<file path="config.mk">
export PLATFORM = asap7
export DESIGN_NAME = lsu_issue_queue
export DESIGN_NICKNAME = d
export VERILOG_FILES = /design/src/rtl/lsu_issue_queue.sv
export SDC_FILE = /design/constraint.sdc
export NUM_CORES = 1
export LEC_CHECK = 0
export ABC_AREA = 1
export BUFFER_PORTS_ARGS = -buffer_cell BUFx2_ASAP7_75t_R
export CAP_MARGIN = 30
export CELL_PAD_IN_SITES_DETAIL_PLACEMENT = 1
export CELL_PAD_IN_SITES_GLOBAL_PLACEMENT = 1
export CORE_AREA = 1 1 26 51
export CORNER = TC
export DETAILED_ROUTE_END_ITERATION = 10
export DIE_AREA = 0 0 27 52
export GPL_TIMING_DRIVEN = 0
export PLACE_DENSITY = 0.95
export SYNTH_ARGS = -nofsm -noshare
export SYNTH_HDL_FRONTEND = slang
export SYNTH_SLANG_ARGS = --single-unit
</file>
<file path="constraint.sdc">
# times in ps, capacitances in fF
create_clock -name i_clk -period 850 [get_ports i_clk]
set_input_delay 170 -clock i_clk [delete_from_list [all_inputs] [get_ports i_clk]]
set_output_delay 170 -clock i_clk [all_outputs]
set_load 0.5 [all_outputs]
</file>
<file path="src/rtl/lsu_issue_queue.sv">
// In-order LSU issue queue: buffers load/store uOPs, snoops writeback broadcasts for
// operand readiness and releases only the head entry to the LSU once it is fully ready.
module lsu_issue_queue #(
  parameter int DEPTH  = 8,
  parameter int UOP_W  = 96,
  parameter int PREG_W = 6
) (
  input  logic                       i_clk,
  input  logic                       i_rst,
  input  logic                       i_flush,
  input  logic                       i_enq_valid,
  output logic                       o_enq_ready,
  input  logic [UOP_W-1:0]           i_enq_uop,
  input  logic [PREG_W-1:0]          i_enq_rs0,
  input  logic                       i_enq_rs0_rdy,
  input  logic [PREG_W-1:0]          i_enq_rs1,
  input  logic                       i_enq_rs1_rdy,
  input  logic                       i_wk0_valid,
  input  logic [PREG_W-1:0]          i_wk0_preg,
  input  logic                       i_wk1_valid,
  input  logic [PREG_W-1:0]          i_wk1_preg,
  input  logic                       i_wk2_valid,
  input  logic [PREG_W-1:0]          i_wk2_preg,
  input  logic                       i_lsu_busy,
  output logic                       o_iss_valid,
  output logic [UOP_W-1:0]           o_iss_uop,
  output logic [PREG_W-1:0]          o_iss_rs0,
  output logic [PREG_W-1:0]          o_iss_rs1,
  output logic [$clog2(DEPTH):0]     o_count
);

  localparam int IDX_W = $clog2(DEPTH);
  localparam int PTR_W = IDX_W + 1;

  logic [PTR_W-1:0]  r_head;
  logic [PTR_W-1:0]  r_tail;
  logic [UOP_W-1:0]  r_uop [DEPTH];
  logic [PREG_W-1:0] r_rs0 [DEPTH];
  logic [PREG_W-1:0] r_rs1 [DEPTH];
  logic [DEPTH-1:0]  r_rdy0;
  logic [DEPTH-1:0]  r_rdy1;

  logic             w_empty;
  logic             w_full;
  logic             w_enq_fire;
  logic [IDX_W-1:0] w_head_idx;
  logic [IDX_W-1:0] w_tail_idx;

  function automatic logic wakeHit(input logic [PREG_W-1:0] p);
    wakeHit = (i_wk0_valid && (i_wk0_preg == p)) ||
              (i_wk1_valid && (i_wk1_preg == p)) ||
              (i_wk2_valid && (i_wk2_preg == p));
  endfunction

  assign w_head_idx = r_head[IDX_W-1:0];
  assign w_tail_idx = r_tail[IDX_W-1:0];
  assign w_empty    = (r_head == r_tail);
  assign w_full     = (w_head_idx == w_tail_idx) && (r_head[IDX_W] != r_tail[IDX_W]);

  // Ready depends on pointers only, so a full queue refuses even while the head pops.
  assign o_enq_ready = ~w_full;
  assign w_enq_fire  = i_enq_valid & ~w_full & ~i_flush;

  assign o_iss_valid = ~w_empty & r_rdy0[w_head_idx] & r_rdy1[w_head_idx] & ~i_lsu_busy & ~i_flush;
  assign o_iss_uop   = r_uop[w_head_idx];
  assign o_iss_rs0   = r_rs0[w_head_idx];
  assign o_iss_rs1   = r_rs1[w_head_idx];
  assign o_count     = r_tail - r_head;

  always_ff @(posedge i_clk) begin
    if (i_rst || i_flush) begin
      r_head <= '0;
      r_tail <= '0;
    end else begin
      if (w_enq_fire)  r_tail <= r_tail + PTR_W'(1);
      if (o_iss_valid) r_head <= r_head + PTR_W'(1);
    end
  end

  // Stale slots may get woken too; harmless since occupancy comes from the pointers.
  always_ff @(posedge i_clk) begin
    for (int i = 0; i < DEPTH; i++) begin
      if (wakeHit(r_rs0[i])) r_rdy0[i] <= 1'b1;
      if (wakeHit(r_rs1[i])) r_rdy1[i] <= 1'b1;
    end
    if (w_enq_fire) begin
      r_uop[w_tail_idx]  <= i_enq_uop;
      r_rs0[w_tail_idx]  <= i_enq_rs0;
      r_rs1[w_tail_idx]  <= i_enq_rs1;
      r_rdy0[w_tail_idx] <= i_enq_rs0_rdy | wakeHit(i_enq_rs0);
      r_rdy1[w_tail_idx] <= i_enq_rs1_rdy | wakeHit(i_enq_rs1);
    end
  end

endmodule

</file>
==> results of run 1 <==
==> worst paths after layout <==
check                                             from                endpoint  slack, ps  cells after the start
worst max-delay path                              flop           o_iss_uop[95]        188                      9
worst min-delay path            r_uop[3][85]$_DFFE_PP_  r_uop[3][85]$_DFFE_PP_         65                      2
worst max register to register  r_tail[1]$_SDFFE_PP0P_  r_uop[7][50]$_DFFE_PP_        478                      9
worst min register to register  r_uop[3][85]$_DFFE_PP_  r_uop[3][85]$_DFFE_PP_         65                      2
==> cell families after synthesis <==
family,Yosys count,share of synthesized area (%)
AOI/OAI and AO/OA,2136,30.8
xor gates and xnor gates,210,5.06
adders and majority gates,2,0.0614
buffers and inverters,555,7.01
DFF,891,39.1
and+or+nand+nor,1336,18.0
==> layer usage <==
layer | GRT usage (%) | part of all wire (%) | vias to the layer above
M4 | 3.06 | 8.2 | 644
M6 | 0.0133 | 0 | 6
M7 | 0.238 | 0.16 | -
M3 | 41.1 | 56 | 3058
M5 | 7.86 | 7.3 | 6
M2 | 29.9 | 28 | 27525
M1 | - | - | 17721
==> sequential cells by signal, summed over array words and instances (netlist names), named ones only <==
register	flops
r_rs0	48
r_head	4
r_uop	768
r_tail	4
r_rs1	48
r_rdy0	8
r_rdy1	8
==> placed cells by master (no fill, tap or decap), types with 46 or more instances in the layout <==
cell type	netlist	final
AO21x1	1167	1167
NAND2x1	1044	1044
DFFHQNx1	891	891
OA21x2	837	837
BUFx2	256	488
NOR2x1	153	153
INVx1	120	120
XOR2x2	109	109
XNOR2x2	101	101
BUFx3	86	86
BUFx6f	79	79
OAI21x1	59	59
BUFx24	0	46
==> per-stage QoR <==
stage	util [%]	setup slack (ps)
after floorplan	-	431
after global placement	55.9	287
after detailed placement	55.9	285
after CTS	57.9	182
after global routing	57.9	176
final	57.9	188
==> power groups by stage <==
stage	clock [W]	combinational (W)	sequential, W
floorplan	0	0.000317	0.00144
global placement	0	0.000410	0.00145
detailed placement	0	0.000418	0.00145
CTS	0.00108	0.000421	0.00141
global route	0.00111	0.000437	0.00141
finish	0.00109	0.000424	0.00141
==> worst max-delay path, cell delays in order (launching register included) <==
cell and delay (ps):
DFFHQNx1 51, BUFx2 42, INVx1 61, BUFx2 68
BUFx2 52, AO21x1 31, AO21x1 23, AO21x1 22
NAND2x1 18, BUFx2 23
==> area by class of cell <==
class,instances,area (µm²),area share [%]
multi-input combinational,3684,359,49.9
clock buffer,65,23.8,3.31
timing repair buffer,229,16.7,2.32
tap,368,10.7,1.49
inverter,120,5.25,0.731
buffer,435,41.4,5.76
sequential,891,260,36.2
clock inverter,13,1.94,0.270
==> impl_metrics.py, run 1 <==
metrics = {
    "status": {
        "status": "completed",
    },
    "finish": {
        "syn2layout_area_growth_pct": 7.99,
        "fin_area_um2": 718,
        "fillerInstances": 8624,
        "antenna_cells_inserted": 0,
        "post_route_cells_drive_above_1_share_pct": 33.7,
        "instances_no_fill": 5805,
        "fin_nets": 5542,
    },
    "detailed_routing": {
        "wl_m4_um": 1710,
        "drc_errors": 0,
        "detail_route.iter0.violations": 719,
        "route.antenna.remaining_nets": 0,
        "drt_pre_antenna_iters": 7,
        "routed_wirelength_um": 20700,
        "wl_per_cell_um": 3.57,
        "wl_m3_um": 11600,
        "wl_m2_um": 5860,
        "routed_via_density": 8.43,
        "num_vias": 48960,
    },
    "synthesis": {
        "async_set_reset_flop_share_out_of_synthesis_pct": 0,
        "synthCells": 5130,
        "yosysTopAreaCell": "DFFHQNx1",
        "synthMostInstantiatedCell": "AO21x1",
        "netlist_area_pre_place_um2": 665,
        "synth_top_area_share_pct": 39.1,
        "synth_commonest_cells": "AO21x1, NAND2x1, DFFHQNx1",
        "synth-seq-area-share_pct": 39.1,
        "netlist_top_cells_area": "DFFHQNx1, AO21x1, NAND2x1, OA21x2, BUFx2",
        "number_of_nets_produced_by_synthesis": 5268,
        "netlist-cell-type-count": 30,
        "synthesis.area_per_instance_um2": 0.130,
        "ys.warnings.count": 1,
        "postSynth.topFlopCell": "DFFHQNx1",
        "ys_ff_latch": 891,
    },
    "clocking": {
        "clockRootBuffer": "BUFx16f",
        "max_root_sink_buffers": 3,
        "clkTransAtPathRegs_ps": 18,
        "clock_latency_at_the_later_pin_of_the_worst_skew_pair_ps": 95,
        "ctsHoldBuffers": 0,
        "cts_resized": 0,
        "cts_max_level": 2,
        "tritoncts.num_buffers": 43,
        "post-cts-setup-buffers": 0,
        "tritoncts": "built",
        "clock_sink_count": 891,
    },
    "timing": {
        "report.final.setup_viol": 0,
        "slew_worst_pin_ps": 181,
        "maxClockFrequency_ghz": 1.51,
        "grt_setup_unrepaired": "no",
        "worst_clock_skew_ps": 10.1,
        "report.final.hold_viol_count": 0,
        "timing.slew.headroom_pct": 43.4,
        "final.period_utilization_pct": 77.9,
        "final_max_slew_viol_count": 0,
        "fin_tns_setup_ps": 0,
        "fin_worst_hold_slack_ps": 65.1,
        "final.min_clock_period_ps": 662,
    },
    "pwr": {
        "sw_frac_of_total_pct": 24.2,
        "combinationalPowerShare_pct": 14.5,
        "switchingPower_w": 0.000706,
        "clock_power_share_pct": 37.3,
        "p_seq_share_pct": 48.2,
        "cell_internal_pwr_w": 0.00221,
        "power.density_nw_per_um2": 4060,
        "post-layout-total-power_w": 0.00292,
        "leakage_nw": 748,
        "vdd.ir_drop.worst_mv": 2.40,
    },
    "die": {
        "num_io_pins": 250,
        "floorplan.core_area_um2": 1240,
        "fp-row-count": 184,
        "die_height_um": 52,
        "die_width_um": 27,
        "fp.dieArea_um2": 1400,
        "initial_utilization_pct": 53.7,
    },
    "setup_path": {
        "worstPathArrival_ps": 492,
        "crit_path_end_kind": "output pin",
        "timing.critical_path.from_type": "flop",
        "critPathMaxFanout": 10,
        "timing.critical_path.required_ps": 680,
        "critPathKind": "reg -> out",
    },
    "global_route": {
        "grt_overflow": 0,
        "grt_first_pass_wirelength_um": 29000,
        "grt_start_max_net_pins": 29,
        "first_global_vias": 46964,
        "globalRouteTotalUtil_pct": 17.1,
    },
    "placed_design": {
        "placed_cell_area_um2": 692,
        "finalWeightedCongestion": 0.658,
        "port-buffer-count": 229,
        "dp_hpwl_um": 15400,
        "dp_cells": 5727,
    },
    "hold_path": {
        "worst_hold_check_path_type": "reg -> reg",
    },
    "flow_run": {
        "maxCapViolCount": 0,
    },
}
Power figures use the tool's default switching activity.
==> run 2, diff against run 1 <==
--- a/config.mk
+++ b/config.mk
@@ -10,12 +10,12 @@
 export CAP_MARGIN = 30
 export CELL_PAD_IN_SITES_DETAIL_PLACEMENT = 1
 export CELL_PAD_IN_SITES_GLOBAL_PLACEMENT = 1
-export CORE_AREA = 1 1 26 51
+export CORE_AREA = 1 1 28.3 55.7
 export CORNER = TC
 export DETAILED_ROUTE_END_ITERATION = 10
-export DIE_AREA = 0 0 27 52
+export DIE_AREA = 0 0 29.3 56.7
 export GPL_TIMING_DRIVEN = 0
-export PLACE_DENSITY = 0.95
+export PLACE_DENSITY = 0.9
 export SYNTH_ARGS = -nofsm -noshare
 export SYNTH_HDL_FRONTEND = slang
 export SYNTH_SLANG_ARGS = --single-unit
==> constraint.sdc (replaced) <==
# times in ps, capacitances in fF
create_clock -name i_clk -period 550 [get_ports i_clk]
set_input_delay 110 -clock i_clk [delete_from_list [all_inputs] [get_ports i_clk]]
set_output_delay 110 -clock i_clk [all_outputs]
set_load 0.5 [all_outputs]
==> run 2 against run 1 <==
Die area up 18%. Clock power is 50% higher. Critical path depth is the same. Clock skew rose by 3.4 ps. Via count is 0.81% lower. Hold slack worse by 13 ps. Combinational power rose by 52%. Largest cell class unchanged. Largest power group unchanged. Highest routed layer unchanged.
==> impl_metrics.py, run 2 (synthesis gave the netlist of run 1 again) <==
metrics = {
    "clocking": {
        "post-cts-setup-buffers": 0,
        "cts_max_level": 2,
        "max_root_sink_buffers": 3,
        "tritoncts.num_buffers": 44,
        "clock_latency_at_the_later_pin_of_the_worst_skew_pair_ps": 96,
        "clock_sink_count": 891,
        "clkTransAtPathRegs_ps": 18,
        "clockRootBuffer": "BUFx16f",
        "tritoncts": "built",
    },
    "timing": {
        "report.final.setup_viol": 0,
        "final.min_clock_period_ps": 540,
        "fin_tns_setup_ps": 0,
        "fin_worst_hold_slack_ps": 52.5,
        "final.period_utilization_pct": 98.2,
        "worst_clock_skew_ps": 13.5,
        "slew_worst_pin_ps": 141,
        "final_max_slew_viol_count": 0,
        "maxClockFrequency_ghz": 1.85,
        "grt_setup_unrepaired": "no",
        "timing.slew.headroom_pct": 55.9,
        "report.final.hold_viol_count": 0,
    },
    "hold_path": {
        "hold_start": "i_enq_uop[1]",
        "worstHoldPathCells": 2,
        "hold-path-endpoint": "r_uop[7][1]$_DFFE_PP_",
        "worst_hold_check_path_type": "in -> reg",
    },
    "global_route": {
        "grt_first_pass_wirelength_um": 27200,
        "globalRouteTotalUtil_pct": 13.1,
        "grt_start_max_net_pins": 27,
        "grt_overflow": 0,
        "first_global_vias": 44964,
    },
    "flow_run": {
        "maxCapViolCount": 0,
    },
    "setup_path": {
        "timing.rr.start": "r_tail[1]$_SDFFE_PP0P_",
        "timing.critical_path.from_type": "flop",
        "rr_worst_depth": 9,
        "timing.critical_path.required_ps": 440,
        "critPathKind": "reg -> out",
        "ff2ff_setup_slack_ps": 163,
        "crit_path_end_kind": "output pin",
        "worstPathArrival_ps": 430,
        "timing.rr.end": "r_uop[7][79]$_DFFE_PP_",
        "critPathMaxFanout": 10,
    },
    "die": {
        "die_height_um": 56.7,
        "num_io_pins": 250,
        "die_width_um": 29.3,
        "floorplan.core_area_um2": 1490,
        "initial_utilization_pct": 44.7,
        "fp.dieArea_um2": 1660,
        "fp-row-count": 202,
    },
    "placed_design": {
        "dp_cells": 5865,
        "finalWeightedCongestion": 0.637,
        "dp_hpwl_um": 13700,
        "port-buffer-count": 229,
    },
    "finish": {
        "mostFrequentLayoutCell": "AO21x1",
        "fin_nets": 5543,
        "instances_no_fill": 5943,
        "syn2layout_area_growth_pct": 8.48,
        "post_route_cells_drive_above_1_share_pct": 33.7,
        "antenna_cells_inserted": 0,
        "reg_with_most_ffs": "r_uop",
        "final_cell_mix": "AO21x1, NAND2x1, DFFHQNx1, OA21x2, BUFx2",
        "reg.largest.list": "r_uop x768, r_rs0 x48, r_rs1 x48",
        "largest_register_ffs": 768,
    },
    "detailed_routing": {
        "routed_via_density": 8.17,
        "drt_pre_antenna_iters": 5,
        "route.antenna.remaining_nets": 0,
        "num_vias": 48563,
        "detail_route.iter0.violations": 865,
        "routed_wirelength_um": 18900,
        "wl_per_cell_um": 3.17,
        "drc_errors": 0,
    },
    "pwr": {
        "leakage_nw": 747,
        "power.density_nw_per_um2": 6170,
        "vdd.ir_drop.worst_mv": 6.43,
    },
    "status": {
        "status": "completed",
    },
}
run 2: changes by cell type in the layout (fill, tap and decap cells not counted), sizes merged:
cell	previous run	this run
BUF	729	732
INV	130	128
CKINVDC	3	2
run 2: worst max path at each step:
stage                     cells past startpoint             to  slack (ps)  startpoint
after floorplan                               8  o_iss_uop[75]         191        flop
after global placement                        9   o_iss_rs1[5]          46        flop
after detailed placement                      9   o_iss_rs0[2]          41        flop
after CTS                                     7  o_iss_uop[90]           3        flop
after global routing                          8  o_iss_uop[94]           5        flop
final                                         9   o_iss_rs1[2]          10        flop
run 2: layout make-up:
type	count	area [µm²]
timing repair buffer	229	16.7
sequential	891	260
inverter	120	5.37
fill	9566	766
clock inverter	10	1.74
clock buffer	68	22.9
multi-input combinational	3684	359
buffer	435	41.5
tap	506	14.8
run 2: per-layer routing:
layer,routed length (µm),global-route usage [%],vias up
M2,6780,30.6,27098
M5,482,2.40,8
M1,-,-,17722
M6,10,0.0186,2
M4,2320,3.06,311
M7,4,0.0297,-
M3,9270,27.6,3422
run 2: where the power goes:
part,internal [W],switching [W],leakage (nW)
Clock,0.000939,0.000695,38.4
Sequential,0.00208,0.0000888,192
Combinational,0.000355,0.000289,516
Total,0.00338,0.00107,747
run 2: stage by stage:
step	area, µm²	worst slack (ps)	util [%]	total power [W]
2_1_floorplan	665	191	-	0.00271
3_3_place_gp	696	46.3	46.8	0.00286
3_5_place_dp	696	41.0	46.8	0.00288
4_1_cts	721	3.49	48.5	0.00445
5_1_grt	721	4.92	48.5	0.00452
6_report	721	9.94	48.5	0.00445
run 2: critical path: stages (launching register included):
cell and delay, ps:
DFFHQNx1 51, BUFx3 36, INVx4 28, BUFx4f 39, BUFx2 46, AO21x1 32
AO21x1 23, AO21x1 28, NAND2x1 17, BUFx2 20
run 2: what timing repair did:
action                                  4_1_cts  5_1_grt
hold buffers                                  0        0
gates cloned                                  0        0
resized for setup                            14        3
pin swaps                                     0        0
endpoints found under the setup margin      108        9
==> run 3, diff against run 2 <==
--- a/config.mk
+++ b/config.mk
@@ -15,7 +15,7 @@
 export DETAILED_ROUTE_END_ITERATION = 10
 export DIE_AREA = 0 0 29.3 56.7
 export GPL_TIMING_DRIVEN = 0
-export PLACE_DENSITY = 0.9
+export PLACE_DENSITY_LB_ADDON = 0.1
 export SYNTH_ARGS = -nofsm -noshare
 export SYNTH_HDL_FRONTEND = slang
 export SYNTH_SLANG_ARGS = --single-unit
==> run 3 against run 2 <==
Routed wire length up 3.2%. Total power up 0.63%. Final cell count about the same. Register-to-register slack better by 6 ps. Utilization up 0.077 points. Sequential power about the same. Die area unchanged. Via count down 2.3%. Sequential cell count unchanged. Critical path type unchanged. Critical endpoint is now o_iss_rs0[4].
==> impl_metrics.py, run 3 (synthesis gave the netlist of run 1 again) <==
metrics = {
    "clocking": {
        "cts_max_level": 2,
        "clkTransAtPathRegs_ps": 19,
        "tritoncts.num_buffers": 45,
        "clockRootBuffer": "BUFx16f",
        "tritoncts": "built",
        "clock_latency_at_the_later_pin_of_the_worst_skew_pair_ps": 91,
        "ctsHoldBuffers": 0,
        "clock_sink_count": 891,
        "max_root_sink_buffers": 3,
    },
    "timing": {
        "final.min_clock_period_ps": 531,
        "setup_slack_ps": 18.5,
        "slew_worst_pin_ps": 150,
        "fin_tns_setup_ps": 0,
        "grt_setup_unrepaired": "no",
        "report.final.setup_viol": 0,
        "timing.slew.headroom_pct": 53.0,
        "report.final.hold_viol_count": 0,
        "worst_clock_skew_ps": 9.63,
        "final_max_slew_viol_count": 0,
        "final.period_utilization_pct": 96.6,
        "maxClockFrequency_ghz": 1.88,
    },
    "die": {
        "fp-row-count": 202,
        "floorplan.core_area_um2": 1490,
        "die_height_um": 56.7,
        "initial_utilization_pct": 44.7,
        "fp.dieArea_um2": 1660,
        "num_io_pins": 250,
        "die_width_um": 29.3,
    },
    "detailed_routing": {
        "routed_wirelength_um": 19500,
        "routed_via_density": 7.98,
        "route.antenna.remaining_nets": 0,
        "wl_per_cell_um": 3.28,
        "drt_pre_antenna_iters": 4,
        "drc_errors": 0,
        "detail_route.iter0.violations": 734,
        "num_vias": 47458,
    },
    "hold_path": {
        "worstHoldPathCells": 2,
        "hold-path-endpoint": "r_uop[0][30]$_DFFE_PP_",
        "hold_start": "i_enq_uop[30]",
        "worst_hold_check_path_type": "in -> reg",
    },
    "finish": {
        "finalCoreUtilization_pct": 48.6,
        "antenna_cells_inserted": 0,
        "final_cell_mix": "AO21x1, NAND2x1, DFFHQNx1, OA21x2, BUFx2",
        "reg_with_most_ffs": "r_uop",
        "largest_register_ffs": 768,
        "post_route_cells_drive_above_1_share_pct": 33.8,
        "fin_nets": 5544,
        "mostFrequentLayoutCell": "AO21x1",
        "syn2layout_area_growth_pct": 8.65,
        "fin_area_um2": 723,
        "reg.largest.list": "r_uop x768, r_rs0 x48, r_rs1 x48",
        "instances_no_fill": 5945,
    },
    "setup_path": {
        "timing.rr.end": "r_uop[7][26]$_DFFE_PP_",
        "timing.critical_path.from_type": "flop",
        "timing.critical_path.mode_cell": "AO21x1",
        "rr_worst_depth": 8,
        "path_cells": "BUFx3 -> INVx4 -> BUFx3 -> BUFx2 -> AO21x1 -> AO21x1 -> AO21x1 -> NAND2x1 -> BUFx2",
        "timing.critical_path.required_ps": 440,
        "crit_path_end_kind": "output pin",
        "slowest_delay_ps": 51,
        "worstPathArrival_ps": 421,
        "crit_path_slowest_cell": "DFFHQNx1",
        "critPathBufInv": 5,
        "critPathKind": "reg -> out",
        "critPathMaxFanout": 10,
        "timing.rr.start": "r_tail[1]$_SDFFE_PP0P_",
        "ff2ff_setup_slack_ps": 169,
        "critPathTopFamily": "buffers and inverters",
    },
    "global_route": {
        "first_global_vias": 44339,
        "grt_overflow": 0,
        "grt_first_pass_wirelength_um": 27800,
        "globalRouteTotalUtil_pct": 13.6,
        "grt_start_max_net_pins": 28,
    },
    "pwr": {
        "leakage_nw": 749,
        "vdd.ir_drop.worst_mv": 6.66,
        "power.density_nw_per_um2": 6200,
    },
    "placed_design": {
        "placed_cell_area_um2": 696,
        "detailedPlace.worstSlack_ps": 19.2,
        "port-buffer-count": 229,
        "dp_hpwl_um": 14100,
        "dp_cells": 5865,
        "finalWeightedCongestion": 0.620,
    },
    "status": {
        "status": "completed",
    },
    "flow_run": {
        "maxCapViolCount": 0,
    },
}
==> run 3: cell count changes in the layout (fill, tap and decap cells not counted), moves of 2 or more <==
cell,before,now
BUFx4f,11,9
INVx6,0,2
INVx8,3,0
BUFx24,42,45
BUFx10,8,5
==> run 3: final cells by class <==
class,count,area [µm²]
Fill cell,9695,765
Multi-Input combinational cell,3684,359
Sequential cell,891,260
Buffer,435,41.7
Clock buffer,69,23.6
Timing Repair Buffer,229,16.7
Tap cell,506,14.8
Inverter,120,5.38
Clock inverter,11,2.08
==> run 3: repair_timing <==
action / CTS / global route
gates resized for setup: 19 / 5
endpoints found under the setup margin: 108 / 12
setup buffers: 0 / 0
==> run 3: worst max path at each step <==
stage,startpoint,to,slack (ps),depth (start not counted)
4_1_cts,flop,o_iss_rs0[4],0.1,8
3_5_place_dp,flop,o_iss_uop[95],19,9
3_3_place_gp,flop,o_iss_uop[95],19,9
6_report,flop,o_iss_rs0[4],19,9
5_1_grt,flop,o_iss_rs0[3],1,9
2_1_floorplan,flop,o_iss_uop[75],191,8
==> run 3: metal layers <==
metal / up-vias / wire length [µm] / global-route usage, %
M7: - / 0 / 0
M6: 0 / 0 / 0
M5: 0 / 416 / 2.10
M4: 234 / 1430 / 2.42
M3: 2358 / 9880 / 29.5
M2: 27141 / 7740 / 31.7
M1: 17725 / - / -
==> run 3: worst register-to-register path: cells and delay by family (launching register included) <==
family                 cells  stage delay (ps)
XOR/XNOR                   1               40
AND/OR/NAND/NOR            2               48
AO/OA/AOI/OAI              2               52
flip-flops                 1               62
buffers and inverters      3              162
==> run 3: per-stage QoR <==
step | hold WS, ps | power, W
2_1_floorplan | 62.9 | 0.00271
3_3_place_gp | 64.4 | 0.00286
3_5_place_dp | 64.6 | 0.00287
4_1_cts | 37.2 | 0.00449
5_1_grt | 44.0 | 0.00457
6_report | 53.2 | 0.00448
==> run 3: where the power goes <==
part	internal (W)	total, W	leakage (nW)	switching (W)
combinational	0.000355	0.000639	517	0.000284
clock	0.000968	0.00167	39.4	0.000701
sequential	0.00208	0.00217	192	0.0000874
total	0.00341	0.00448	749	0.00107
